--- config.mk ---
export PLATFORM = ihp-sg13g2
export DESIGN_NAME = unidad_mult_div
export DESIGN_NICKNAME = d
export VERILOG_FILES = /design/src/rtl/unidad_mult_div_pkg.sv /design/src/rtl/unidad_mult_div_paso.sv /design/src/rtl/unidad_mult_div.sv
export SDC_FILE = /design/constraint.sdc
export NUM_CORES = 1
export LEC_CHECK = 0
export BUFFER_PORTS_ARGS = -buffer_cell sg13g2_buf_4
export CORE_MARGIN = 30
export CORE_UTILIZATION = 25
export DETAILED_ROUTE_END_ITERATION = 8
export GPL_TIMING_DRIVEN = 0
export PLACE_DENSITY = 0.4
export SYNTH_ARGS = -nofsm -noshare
export SYNTH_HDL_FRONTEND = slang
export SYNTH_SLANG_ARGS = --single-unit
--- constraint.sdc ---
create_clock -name clk -period 3.29 [get_ports clk]
set_clock_uncertainty 0.2 [all_clocks]
set_input_delay 0.1645 -clock clk [delete_from_list [all_inputs] [get_ports clk]]
set_output_delay 0.1645 -clock clk [all_outputs]
set_load 0.005 [all_outputs]
--- src/rtl/unidad_mult_div_pkg.sv ---
// Shared encodings for the MIPS multiply/divide unit: op codes, FSM states, datapath width.
// Also holds the small helpers used to decode the op and to take magnitudes of signed operands.
package pkg_mips;

  localparam int DATA_W = 32;

  localparam logic [1:0] OP_MULT  = 2'b00;
  localparam logic [1:0] OP_MULTU = 2'b01;
  localparam logic [1:0] OP_DIV   = 2'b10;
  localparam logic [1:0] OP_DIVU  = 2'b11;

  localparam logic [1:0] IDLE = 2'd0;
  localparam logic [1:0] RUN  = 2'd1;
  localparam logic [1:0] FIX  = 2'd2;

  function automatic logic es_division(input logic [1:0] o);
    return (o == OP_DIV) || (o == OP_DIVU);
  endfunction

  function automatic logic es_con_signo(input logic [1:0] o);
    return (o == OP_MULT) || (o == OP_DIV);
  endfunction

  function automatic logic [DATA_W-1:0] abs_val(input logic [DATA_W-1:0] x, input logic con_signo);
    return (con_signo && x[DATA_W-1]) ? -x : x;
  endfunction

endpackage

--- src/rtl/unidad_mult_div_paso.sv ---
// One combinational iteration of the mult/div datapath: shift-add multiply or restoring divide.
// Purely combinational, no state; the caller registers acc_next each RUN cycle.
module paso_mult_div
  import pkg_mips::*;
(
  input  logic [2*DATA_W-1:0] acc,
  input  logic [DATA_W-1:0]   opnd,
  input  logic                es_div,
  input  logic                bit_in,
  output logic [2*DATA_W-1:0] acc_next
);

  logic [DATA_W:0] suma;
  logic [DATA_W:0] resto;
  logic [DATA_W:0] dif;

  // Multiply: add into the upper half, then shift the 65-bit sum right so the product fills in from the top.
  // Divide: remainder lives in the upper half, quotient bits enter the lower half from the right.
  always_comb begin
    suma     = {1'b0, acc[2*DATA_W-1:DATA_W]} + (bit_in ? {1'b0, opnd} : '0);
    resto    = {acc[2*DATA_W-1:DATA_W], bit_in};
    dif      = resto - {1'b0, opnd};
    acc_next = {suma, acc[DATA_W-1:1]};
    if (es_div) begin
      if (resto >= {1'b0, opnd})
        acc_next = {dif[DATA_W-1:0], acc[DATA_W-2:0], 1'b1};
      else
        acc_next = {resto[DATA_W-1:0], acc[DATA_W-2:0], 1'b0};
    end
  end

endmodule

--- src/rtl/unidad_mult_div.sv ---
// Iterative 32-step MULT/MULTU/DIV/DIVU unit with MTHI/MTLO; start-to-result latency 33 cycles.
// No backpressure: start and writes are only honoured in IDLE, caller stalls while busy.
module unidad_mult_div #(
  parameter int OP_W   = 2,
  parameter int DATA_W = 32
) (
  input  logic              clk,
  input  logic              rst_n,
  input  logic [DATA_W-1:0] a,
  input  logic [DATA_W-1:0] b,
  input  logic [OP_W-1:0]   op,
  input  logic              start,
  input  logic              wr_hi,
  input  logic              wr_lo,
  output logic [DATA_W-1:0] hi,
  output logic [DATA_W-1:0] lo,
  output logic              busy,
  output logic              done
);
  import pkg_mips::*;

  logic [1:0]          state;
  logic [4:0]          cnt;
  logic [2*DATA_W-1:0] acc;
  logic [2*DATA_W-1:0] acc_next;
  logic [2*DATA_W-1:0] prod;
  logic [DATA_W-1:0]   opnd;
  logic [DATA_W-1:0]   sreg;
  logic [DATA_W-1:0]   quo;
  logic [DATA_W-1:0]   rem;
  logic                es_div;
  logic                neg_res;
  logic                neg_rem;
  logic                div_cero;
  logic                con_signo;
  logic                op_div;

  assign con_signo = es_con_signo(op);
  assign op_div    = es_division(op);
  assign busy      = (state != IDLE);

  assign prod = neg_res ? -acc : acc;
  assign quo  = neg_res ? -acc[DATA_W-1:0] : acc[DATA_W-1:0];
  assign rem  = neg_rem ? -acc[2*DATA_W-1:DATA_W] : acc[2*DATA_W-1:DATA_W];

  // Multiplier bits leave sreg LSB first; dividend bits leave MSB first.
  paso_mult_div u_paso (
    .acc      (acc),
    .opnd     (opnd),
    .es_div   (es_div),
    .bit_in   (es_div ? sreg[DATA_W-1] : sreg[0]),
    .acc_next (acc_next)
  );

  always_ff @(posedge clk) begin
    if (!rst_n) begin
      state    <= IDLE;
      cnt      <= '0;
      acc      <= '0;
      opnd     <= '0;
      sreg     <= '0;
      es_div   <= 1'b0;
      neg_res  <= 1'b0;
      neg_rem  <= 1'b0;
      div_cero <= 1'b0;
      hi       <= '0;
      lo       <= '0;
      done     <= 1'b0;
    end else begin
      done <= 1'b0;
      case (state)
        IDLE: begin
          if (start) begin
            es_div   <= op_div;
            neg_res  <= con_signo & (a[DATA_W-1] ^ b[DATA_W-1]);
            neg_rem  <= con_signo & a[DATA_W-1];
            div_cero <= op_div && (b == '0);
            opnd     <= op_div ? abs_val(b, con_signo) : abs_val(a, con_signo);
            sreg     <= op_div ? abs_val(a, con_signo) : abs_val(b, con_signo);
            acc      <= '0;
            cnt      <= '0;
            state    <= RUN;
          end else begin
            if (wr_hi) hi <= a;
            if (wr_lo) lo <= a;
          end
        end
        RUN: begin
          acc  <= acc_next;
          sreg <= es_div ? (sreg << 1) : (sreg >> 1);
          cnt  <= cnt + 5'd1;
          if (cnt == 5'd31) state <= FIX;
        end
        FIX: begin
          // A zero divisor leaves |a| as remainder, so the sign fix restores a itself.
          if (es_div) begin
            hi <= rem;
            lo <= div_cero ? '1 : quo;
          end else begin
            hi <= prod[2*DATA_W-1:DATA_W];
            lo <= prod[DATA_W-1:0];
          end
          done  <= 1'b1;
          state <= IDLE;
        end
        default: state <= IDLE;
      endcase
    end
  end

endmodule

Yosys cells after proc, flatten, opt, wreduce, memory -nomap -nowiden:

Index checks and enable logic that the tools add are counted.
Widths: inputs -> output; s select.

* input bits: 71
* flip-flop bits (word level): 204

* add/sub/neg operators: 8
* reduce and logical (&&, ||, !) cells: 16
* $lt $le $gt $ge: 1
* muxes and demuxes: 31
* equal/unequal tests: 10
* bitwise logic cells: 3

Operators with widths (count)
* $mux 32: 16
* $mux 64: 4
* $pmux 32 s2: 3
* $neg 32->32: 4
* $pmux 64 s2: 1
* $neg 64->64: 1
* $add 32x32->33: 1
* $ge 33x32->1: 1
* $logic_not 32->1: 1
* $sub 32x32->32: 1
* $ne 2x2->1 const B: 5
* $pmux 5 s2: 1
* $eq 2x2->1 const B: 3
* $reduce_and 2->1: 3
* $reduce_and 3->1: 2
* $reduce_bool 2->1: 3
* $add 5x1->5 const B: 1
* $eq 5x5->1 const B: 1
* $mux 5: 1
* $logic_not 2->1: 2
* $mux 2: 2
* $pmux 2 s2: 1
* $logic_and 1x1->1: 3
* $and 1x1->1: 2
* 4 further kinds: 6

Depth between registers and ports, before layout:

Gate-level depths: netlist of the first run.

* depth in word-level cells: 7
* gate-level depth with buffers: 22

Modules after synthesis:

A second synthesis of the first run with hierarchy kept.

* cell total of the unflattened synthesis: 2459
* area, all modules: 32257.7 µm²

By module, submodules not included
* unidad_mult_div: instances 1, seq. area each 9993.7 µm², area each 23104.9 µm², cells each 1535
* paso_mult_div: instances 1, seq. area each 0.0 µm², area each 9152.8 µm², cells each 924

Worst setup path after synthesis of the first run:

OpenSTA, ideal clock, no wires.

* kind: flip-flop to flip-flop
* from: register acc[0]
* to: register hi[27]
* clock period less this slack: 2.687 ns
* setup time: 0.124 ns
* path buffers: 6
* stages on the path, launching flop included: 21
* data arrival time: 2.363 ns
* slack: 0.603 ns
* cell sequence: dfrbpq_1 > buf_8 > or4_1 > buf_4 > or4_1 > nor4_2 > nand4_1 > nor4_2 > nand4_1 > buf_4 > nand2b_1 > buf_4 > o21ai_1 > buf_4 > and2_2 > buf_8 > o21ai_1 > a21oi_2 > xnor2_1 > nand2_2 > a21oi_2

* longest elaborated chain between the ends: 4

RTL lines
* start: declaration: line unidad_mult_div.sv:24 `logic [2*DATA_W-1:0] acc;`
* start signal: assignment: line unidad_mult_div.sv:89 `acc <= acc_next;`
* $neg 64->64: line unidad_mult_div.sv:42 `assign prod = neg_res ? -acc : acc;`
* $mux 64: line unidad_mult_div.sv:42
* $mux 32: line unidad_mult_div.sv:96 `if (es_div) begin`
* $pmux 32 s2: line unidad_mult_div.sv:71 `case (state)`
* end signal: assignment: line unidad_mult_div.sv:97 `hi <= rem;`
* end signal: assignment: line unidad_mult_div.sv:100 `hi <= prod[2*DATA_W-1:DATA_W];`
* end: declaration: line unidad_mult_div.sv:15 `output logic [DATA_W-1:0] hi,`

Every way passes these cells.
A chain may end at the register's enable or synchronous reset.

Final worst setup path of the first run:

* from: register sreg[31]
* to: register acc[61]

* longest elaborated chain between the ends: 5

RTL lines
* start: declaration: line unidad_mult_div.sv:28 `logic [DATA_W-1:0] sreg;`
* start signal: assignment: line unidad_mult_div.sv:79 `sreg <= op_div ? abs_val(a, con_signo) : abs_val(b, con_signo);`
* start signal: assignment: line unidad_mult_div.sv:90 `sreg <= es_div ? (sreg << 1) : (sreg >> 1);`
* $mux 1 *: line unidad_mult_div.sv:51 `.bit_in (es_div ? sreg[DATA_W-1] : sreg[0]),`
* $mux 32 (tied with other cells): line unidad_mult_div_paso.sv:20 `suma = {1'b0, acc[2*DATA_W-1:DATA_W]} + (bit_in ? {1'b0, opnd} : '0);`
* $add 32x32->33 / $mux 64 (equally long branches): line unidad_mult_div_paso.sv:20, unidad_mult_div_paso.sv:25
* $mux 64 *: line unidad_mult_div_paso.sv:24 `if (es_div) begin`
* $pmux 64 s2 *: line unidad_mult_div.sv:71

Mark *: on every way between the ends. The rest lies on a longest branch, timed or not.

==> results of run 1 <==
[worst max-delay path, cell delays in order, from the launching register on]
cell	delay [ns]
dfrbpq_1	0.19
buf_8	0.08
mux2_1	0.11
buf_8	0.09
buf_8	0.07
buf_4	0.10
buf_2	0.14
nand2_1	0.13
a221oi_1	0.28
nand4_1	0.18
a221oi_1	0.13
buf_2	0.13
nor2_1	0.08
o21ai_1	0.11
buf_2	0.13
o21ai_1	0.09
o21ai_1	0.13
a221oi_1	0.11
buf_2	0.13
a21o_1	0.12
a21oi_2	0.09
nor2_1	0.06
nand3b_1	0.13
[layout by cell type (no fill, tap or decap), types with 20 or more instances in the layout]
cell type	instances
buf_1	528
nor2_1	294
o21ai_1	230
a21oi_1	224
tiehi	204
dfrbpq_1	202
nand2_1	195
xnor2_1	155
a22oi_1	125
buf_4	120
xor2_1	82
mux2_1	82
nor3_1	74
inv_1	66
nand2b_1	66
a221oi_1	66
nor2b_1	59
and2_1	53
buf_2	47
nand3_1	42
buf_16	36
a21o_1	26
or2_1	25
nand4_1	20
[timing repair]
item | 4_1_cts | 5_1_grt
cloned | 0 | 0
hold buffers | 12 | 0
resized for setup | 19 | 57
endpoints found under the hold margin | 22 | 0
pin swaps | 7 | 41
endpoints found under the setup margin | 36 | 41
setup buffers | 23 | 51
[kinds of logic after synthesis]
logic type	count (synthesis)	share of synthesized area [%]
compound gates	681	21.0
simple gates	918	23.6
flops	204	30.5
buf+inv	433	9.96
xor+xnor	237	10.5
mux	82	4.53
other cells	1	0.0221
[stage by stage]
| step | instance area, sq um | setup WS [ns] | hold slack, ns |
|---|---|---|---|
| 6_report | 39700 | 0.140 | 0.0402 |
| 5_1_grt | 39700 | -0.0329 | 0.0258 |
| 4_1_cts | 39000 | 0.00220 | 0.00232 |
| 3_5_place_dp | 37100 | -0.582 | 0.0953 |
| 3_3_place_gp | 35700 | -0.277 | 0.0927 |
| 2_1_floorplan | 34300 | 0.603 | 0.0744 |
[power breakdown]
part           switching, mW  internal (mW)
logic                  0.945          0.571
clock network          0.887           1.46
registers             0.0528           3.52
[area by class of cell]
cell class	count	area, sq um
buffer	360	2940
clock buffer	33	1500
clock inverter	1	10.9
fill	8990	90300
inverter	68	377
multi-input combinational	1918	19700
sequential	204	10000
tie	204	1480
timing repair buffer	363	3700
[flip-flops by register name, summed over array words and instances, names as in the netlist]
register,flops
cnt,5
neg_res,1
done,1
div_cero,1
opnd,32
state,2
lo,32
es_div,1
hi,32
neg_rem,1
acc,64
sreg,32
[per-layer routing]
metal | wire length, microns | part of all wire (%) | track usage [%]
Metal5 | 92 | 0.074 | 0.0247
Metal4 | 5810 | 4.7 | 0.260
Metal3 | 57300 | 46 | 14.8
Metal2 | 60500 | 49 | 20.5
[path summary, 6_finish.rpt]
path	start	cells after the start	endpoint	slack [ns]
setup / recovery	sreg[31]$_SDFFE_PN0P_	22	acc[61]$_SDFFE_PN0P_	0.14
hold / removal	a[30]	3	hi[30]$_SDFFE_PN0P_	0.04
setup reg to reg	sreg[31]$_SDFFE_PN0P_	22	acc[61]$_SDFFE_PN0P_	0.14
hold reg to reg	cnt[4]$_SDFFE_PN0P_	2	state[1]$_SDFFE_PN0P_	0.10
==> flow_summary.yaml, run 1 <==
timing:
  drv_fanout: 0
  finalSetupViolCount: 0
  min_period_ns: 3.15
  tns_ns: 0
  final_max_slew_viol_count: 0
  rsz0062_at_grt: "true"
  max_freq_mhz: 317
  post-route-period-util_pct: 95.8
  hold_violations: 0
  maxSlewHeadroom_pct: 75.5
  worstMarginPinSlew_ns: 0.615
power_and_ir_drop:
  powerDensity_nw_per_um2: 188
  p_total_mw: 7.45
  p_leak_nw: 5790
  vdd_drop_max_mv: 3.79
routing:
  ant_nets: 0
  vias: 19991
  dr.pass1.iters: 5
  drt_iter0_drc: 1408
  avgViaCountPerCell: 6.34
  drc_errors: 0
  routed_wl_mm: 124
  wl_per_cell_microns: 39.3
die:
  num_rows: 95
  coreArea_sq_um: 130000
  taps: 0
  die_h_microns: 422
  die_w_microns: 422
  die_area_sq_um: 178000
  pin_count: 137
  initial_core_util_pct: 25.3
final_layout:
  n_antenna_cell: 0
  nets: 3221
  drive_above_1_share_pct: 8.28
  stdcell_count: 3151
  final_util_pct: 30.5
  syn_to_final_growth_pct: 20.9
placed_design:
  portBuffers: 100
  hpwl_mm: 104
  place_congestion: 0.508
  place_inst: 3040
logic_synthesis:
  syn_inst: 2556
  synth_common_cells: "306 x buf_1, 301 x nor2_1, 230 x a21oi_1, 230 x o21ai_1"
  synth_top_cell_by_area: "dfrbpq_1"
  synthTopCellsByArea: "dfrbpq_1 30%, xnor2_1 6.9%, buf_1 6.8%"
  synth_ff_type: "dfrbpq_1"
  synth_cell_types: 36
  synth_seq_cells: 204
  syn-cell-area_sq_um: 32800
  ys_seq_area_share_pct: 30.5
  post-synth-top-area-fraction_pct: 30.5
  syn_area_per_cell_sq_um: 12.8
  yosysWarnings: 1
  synth.most_common_cell: "buf_1"
clock_tree:
  cts_tree: "done"
  clock_latency_ns: 0.27
  h-tree-depth: 2
  cts_root_buf: "buf_16"
  cts_buffers: 31
  clk_pin_slew_ns: 0.03
  numClockSinks: 204
  cts_buffer_depth: 3
worst_setup_path:
  endpoint_kind: "flip-flop"
  cp.arrival_ns: 3.08
  start_kind: "flip-flop"
  crit_required_ns: 3.22
  path_max_fanout: 8
  worstSetupPathType: "reg2reg"
hold_path:
  worstHoldPathType: "in2reg"
global_routing:
  antenna_found_initial: 0
  grt_overflow: 0
  grt_usage_pct: 8.77
  grt_first_pass_wirelength_mm: 170
  grt_max_degree: 9
  grt_pass1_vias: 19558
run:
  drv_cap: 0
status:
  status: "completed"
Power figures use the tool's default switching activity.
==> inputs of run 2 (changes only) <==
- CORE_UTILIZATION: 25 -> 40
- PLACE_DENSITY: 0.4 -> 0.58
==> run 2 against run 1 <==
Net effect:
- die area decreased by 33%
- critical path type is now in2reg
- critical endpoint is now opnd[31]$_SDFFE_PN0P_
- sequential share of layout area is 0.27 points higher
- critical path depth shrank 5
- via count increased by 1.9%
- largest cell class unchanged
- count of clock-buffer cells in the layout unchanged
- register-to-register slack better by 0.03 ns
- first-iteration DRC count up 8.8%
- highest routed layer unchanged
- core utilization up 18 points
==> flow_summary.yaml, run 2 (same netlist as run 1, synthesis figures left out) <==
final_layout:
  mostFrequentLayoutCells: "494 x buf_1, 296 x nor2_1, 230 x o21ai_1"
  nets: 3184
  syn_to_final_growth_pct: 19.6
  largest_reg_flops: 64
  regMostFlops: "acc"
  stdcell_area_sq_um: 39200
  drive_above_1_share_pct: 8.22
  n_antenna_cell: 0
  final_common_cell: "buf_1"
die:
  num_rows: 75
  die_h_microns: 346
  die_area_sq_um: 120000
  taps: 0
  die_w_microns: 346
  pin_count: 137
  coreArea_sq_um: 81100
  initial_core_util_pct: 40.5
worst_setup_path:
  cp.arrival_ns: 3.04
  r2r_cells: 21
  crit_required_ns: 3.21
  crit_buf_inv: 4
  endpoint_kind: "flip-flop"
  max_stage_delay_ns: 0.40
  cp.depth: 17
  crit_chain: "dlygate4sd3_1 -> buf_2 -> or4_1 -> buf_1 -> nor4_2 -> nand4_1 -> or4_1 -> buf_1 -> nor3_2 -> and3_1 -> nand2b_1 -> nor2_1 -> nand3b_1 -> nor2_1 -> o21ai_1 -> mux2_1 -> a21oi_1"
  cp_slowest_cell: "dlygate4sd3_1"
  worstSetupPathType: "in2reg"
  crit_family: "simple AND/OR/NAND/NOR gates"
  start_kind: "input port"
  path_max_fanout: 8
routing:
  drt_iter0_drc: 1532
  avgViaCountPerCell: 6.54
  dr.pass1.iters: 5
  ant_nets: 0
  wl_metal3_mm: 49.7
  wl_metal2_mm: 51.8
  metal4WireLength_mm: 9.48
  wl_per_cell_microns: 35.7
  vias: 20374
  routed_wl_mm: 111
  drc_errors: 0
placed_design:
  hpwl_mm: 91.9
  place_congestion: 0.523
  portBuffers: 100
  dpl_cell_area_sq_um: 37100
global_routing:
  grtUsagemetal2_pct: 27.4
  grt_use_metal3_pct: 18.8
  grt_max_degree: 9
  top_usage_layer: "Metal2"
  grt_pass1_vias: 19462
  grt_usage_pct: 11.7
  grt_first_pass_wirelength_mm: 158
  grt_overflow: 0
  antenna_found_initial: 0
  metal4_usage_pct: 1.40
clock_tree:
  h-tree-depth: 2
  cts_buffer_depth: 3
  clk_pin_slew_ns: 0.03
  cts_buffers: 31
  clock_latency_ns: 0.27
  cts_tree: "done"
  cts_root_buf: "buf_16"
  numClockSinks: 204
run:
  drv_cap: 0
timing:
  finalSetupViolCount: 0
  min_period_ns: 3.12
  drv_fanout: 0
  maxSlewHeadroom_pct: 83.8
  final_max_slew_viol_count: 0
  post-route-period-util_pct: 94.9
  worstMarginPinSlew_ns: 0.406
  tns_ns: 0
  max_freq_mhz: 320
  hold_violations: 0
power_and_ir_drop:
  p_leak_nw: 2800
  powerDensity_nw_per_um2: 187
  p_total_mw: 7.35
  vdd_drop_max_mv: 9.64
status:
  status: "completed"
hold_path:
  worstHoldPathType: "in2reg"
  hold_depth: 3
## run 2: cell count changes in the layout (fill, tap and decap cells not counted), moves of 3 or more
| cell | previous run | this run |
|---|---|---|
| nand2_1 | 195 | 199 |
| buf_2 | 47 | 51 |
| nand2_2 | 11 | 7 |
| buf_1 | 528 | 494 |
| buf_16 | 36 | 33 |
| dlygate4sd3_1 | 12 | 9 |
## run 2: cell type report
type	count	area, sq um
multi-input cells	1918	19600
fillers	4974	41900
clock inverters	1	10.9
repair buffers	326	3330
inverters	68	379
clock buffers	33	1500
plain buffers	360	2900
flip-flops and latches	204	10000
tie cells	204	1480
## run 2: report_power, final
group	internal (mW)	total, mW	switching (mW)
registers	3.52	3.57	0.0523
logic	0.550	1.48	0.928
clock network	1.46	2.29	0.830
## run 2: metrics by stage
step                setup WS [ns]  hold slack, ns  cells  utilization [%]
floorplan                   0.603          0.0744   2759                -
global placement           -0.124          0.0874   2859             44.1
detailed placement         -0.467          0.0902   3040             45.7
CTS                      0.000271         0.00307   3103             48.1
global route             -0.00668          0.0203   3114             48.4
finish                      0.168          0.0531   3114             48.4
## run 2: timing repair
item | in CTS | in global routing
pin swaps | 10 | 27
hold buffers | 9 | 0
endpoints found under the hold margin | 15 | 0
resized for setup | 25 | 38
setup buffers | 21 | 18
setup endpoints to repair | 31 | 45
## run 2: worst reg2reg max path, stage by stage, from the launching register on
cell      delay (ns)
dfrbpq_1        0.18
buf_8           0.09
or4_1           0.21
buf_4           0.09
or4_1           0.20
nor4_2          0.16
nand4_1         0.13
buf_2           0.12
nor4_2          0.15
nand4_1         0.17
buf_4           0.13
nand2b_1        0.08
buf_4           0.11
o21ai_1         0.10
buf_4           0.13
nand2b_1        0.06
buf_2           0.11
nor2_1          0.11
a21oi_1         0.10
xnor2_1         0.13
nand2_1         0.16
o21ai_1         0.08
## run 2: path summary, 6_finish.rpt
check                      startpoint               endpoint  slack [ns]
setup / recovery                 a[0]  opnd[31]$_SDFFE_PN0P_        0.17
hold / removal                   a[6]     hi[6]$_SDFFE_PN0P_        0.05
setup reg to reg  acc[0]$_SDFFE_PN0P_    hi[28]$_SDFFE_PN0P_        0.17
hold reg to reg   cnt[4]$_SDFFE_PN0P_  state[1]$_SDFFE_PN0P_        0.10
## run 2: layer usage
layer	part of all wire (%)	up-vias
Metal1	-	9715
Metal2	47	9574
Metal3	45	1057
Metal5	0.21	-
Metal4	8.5	28
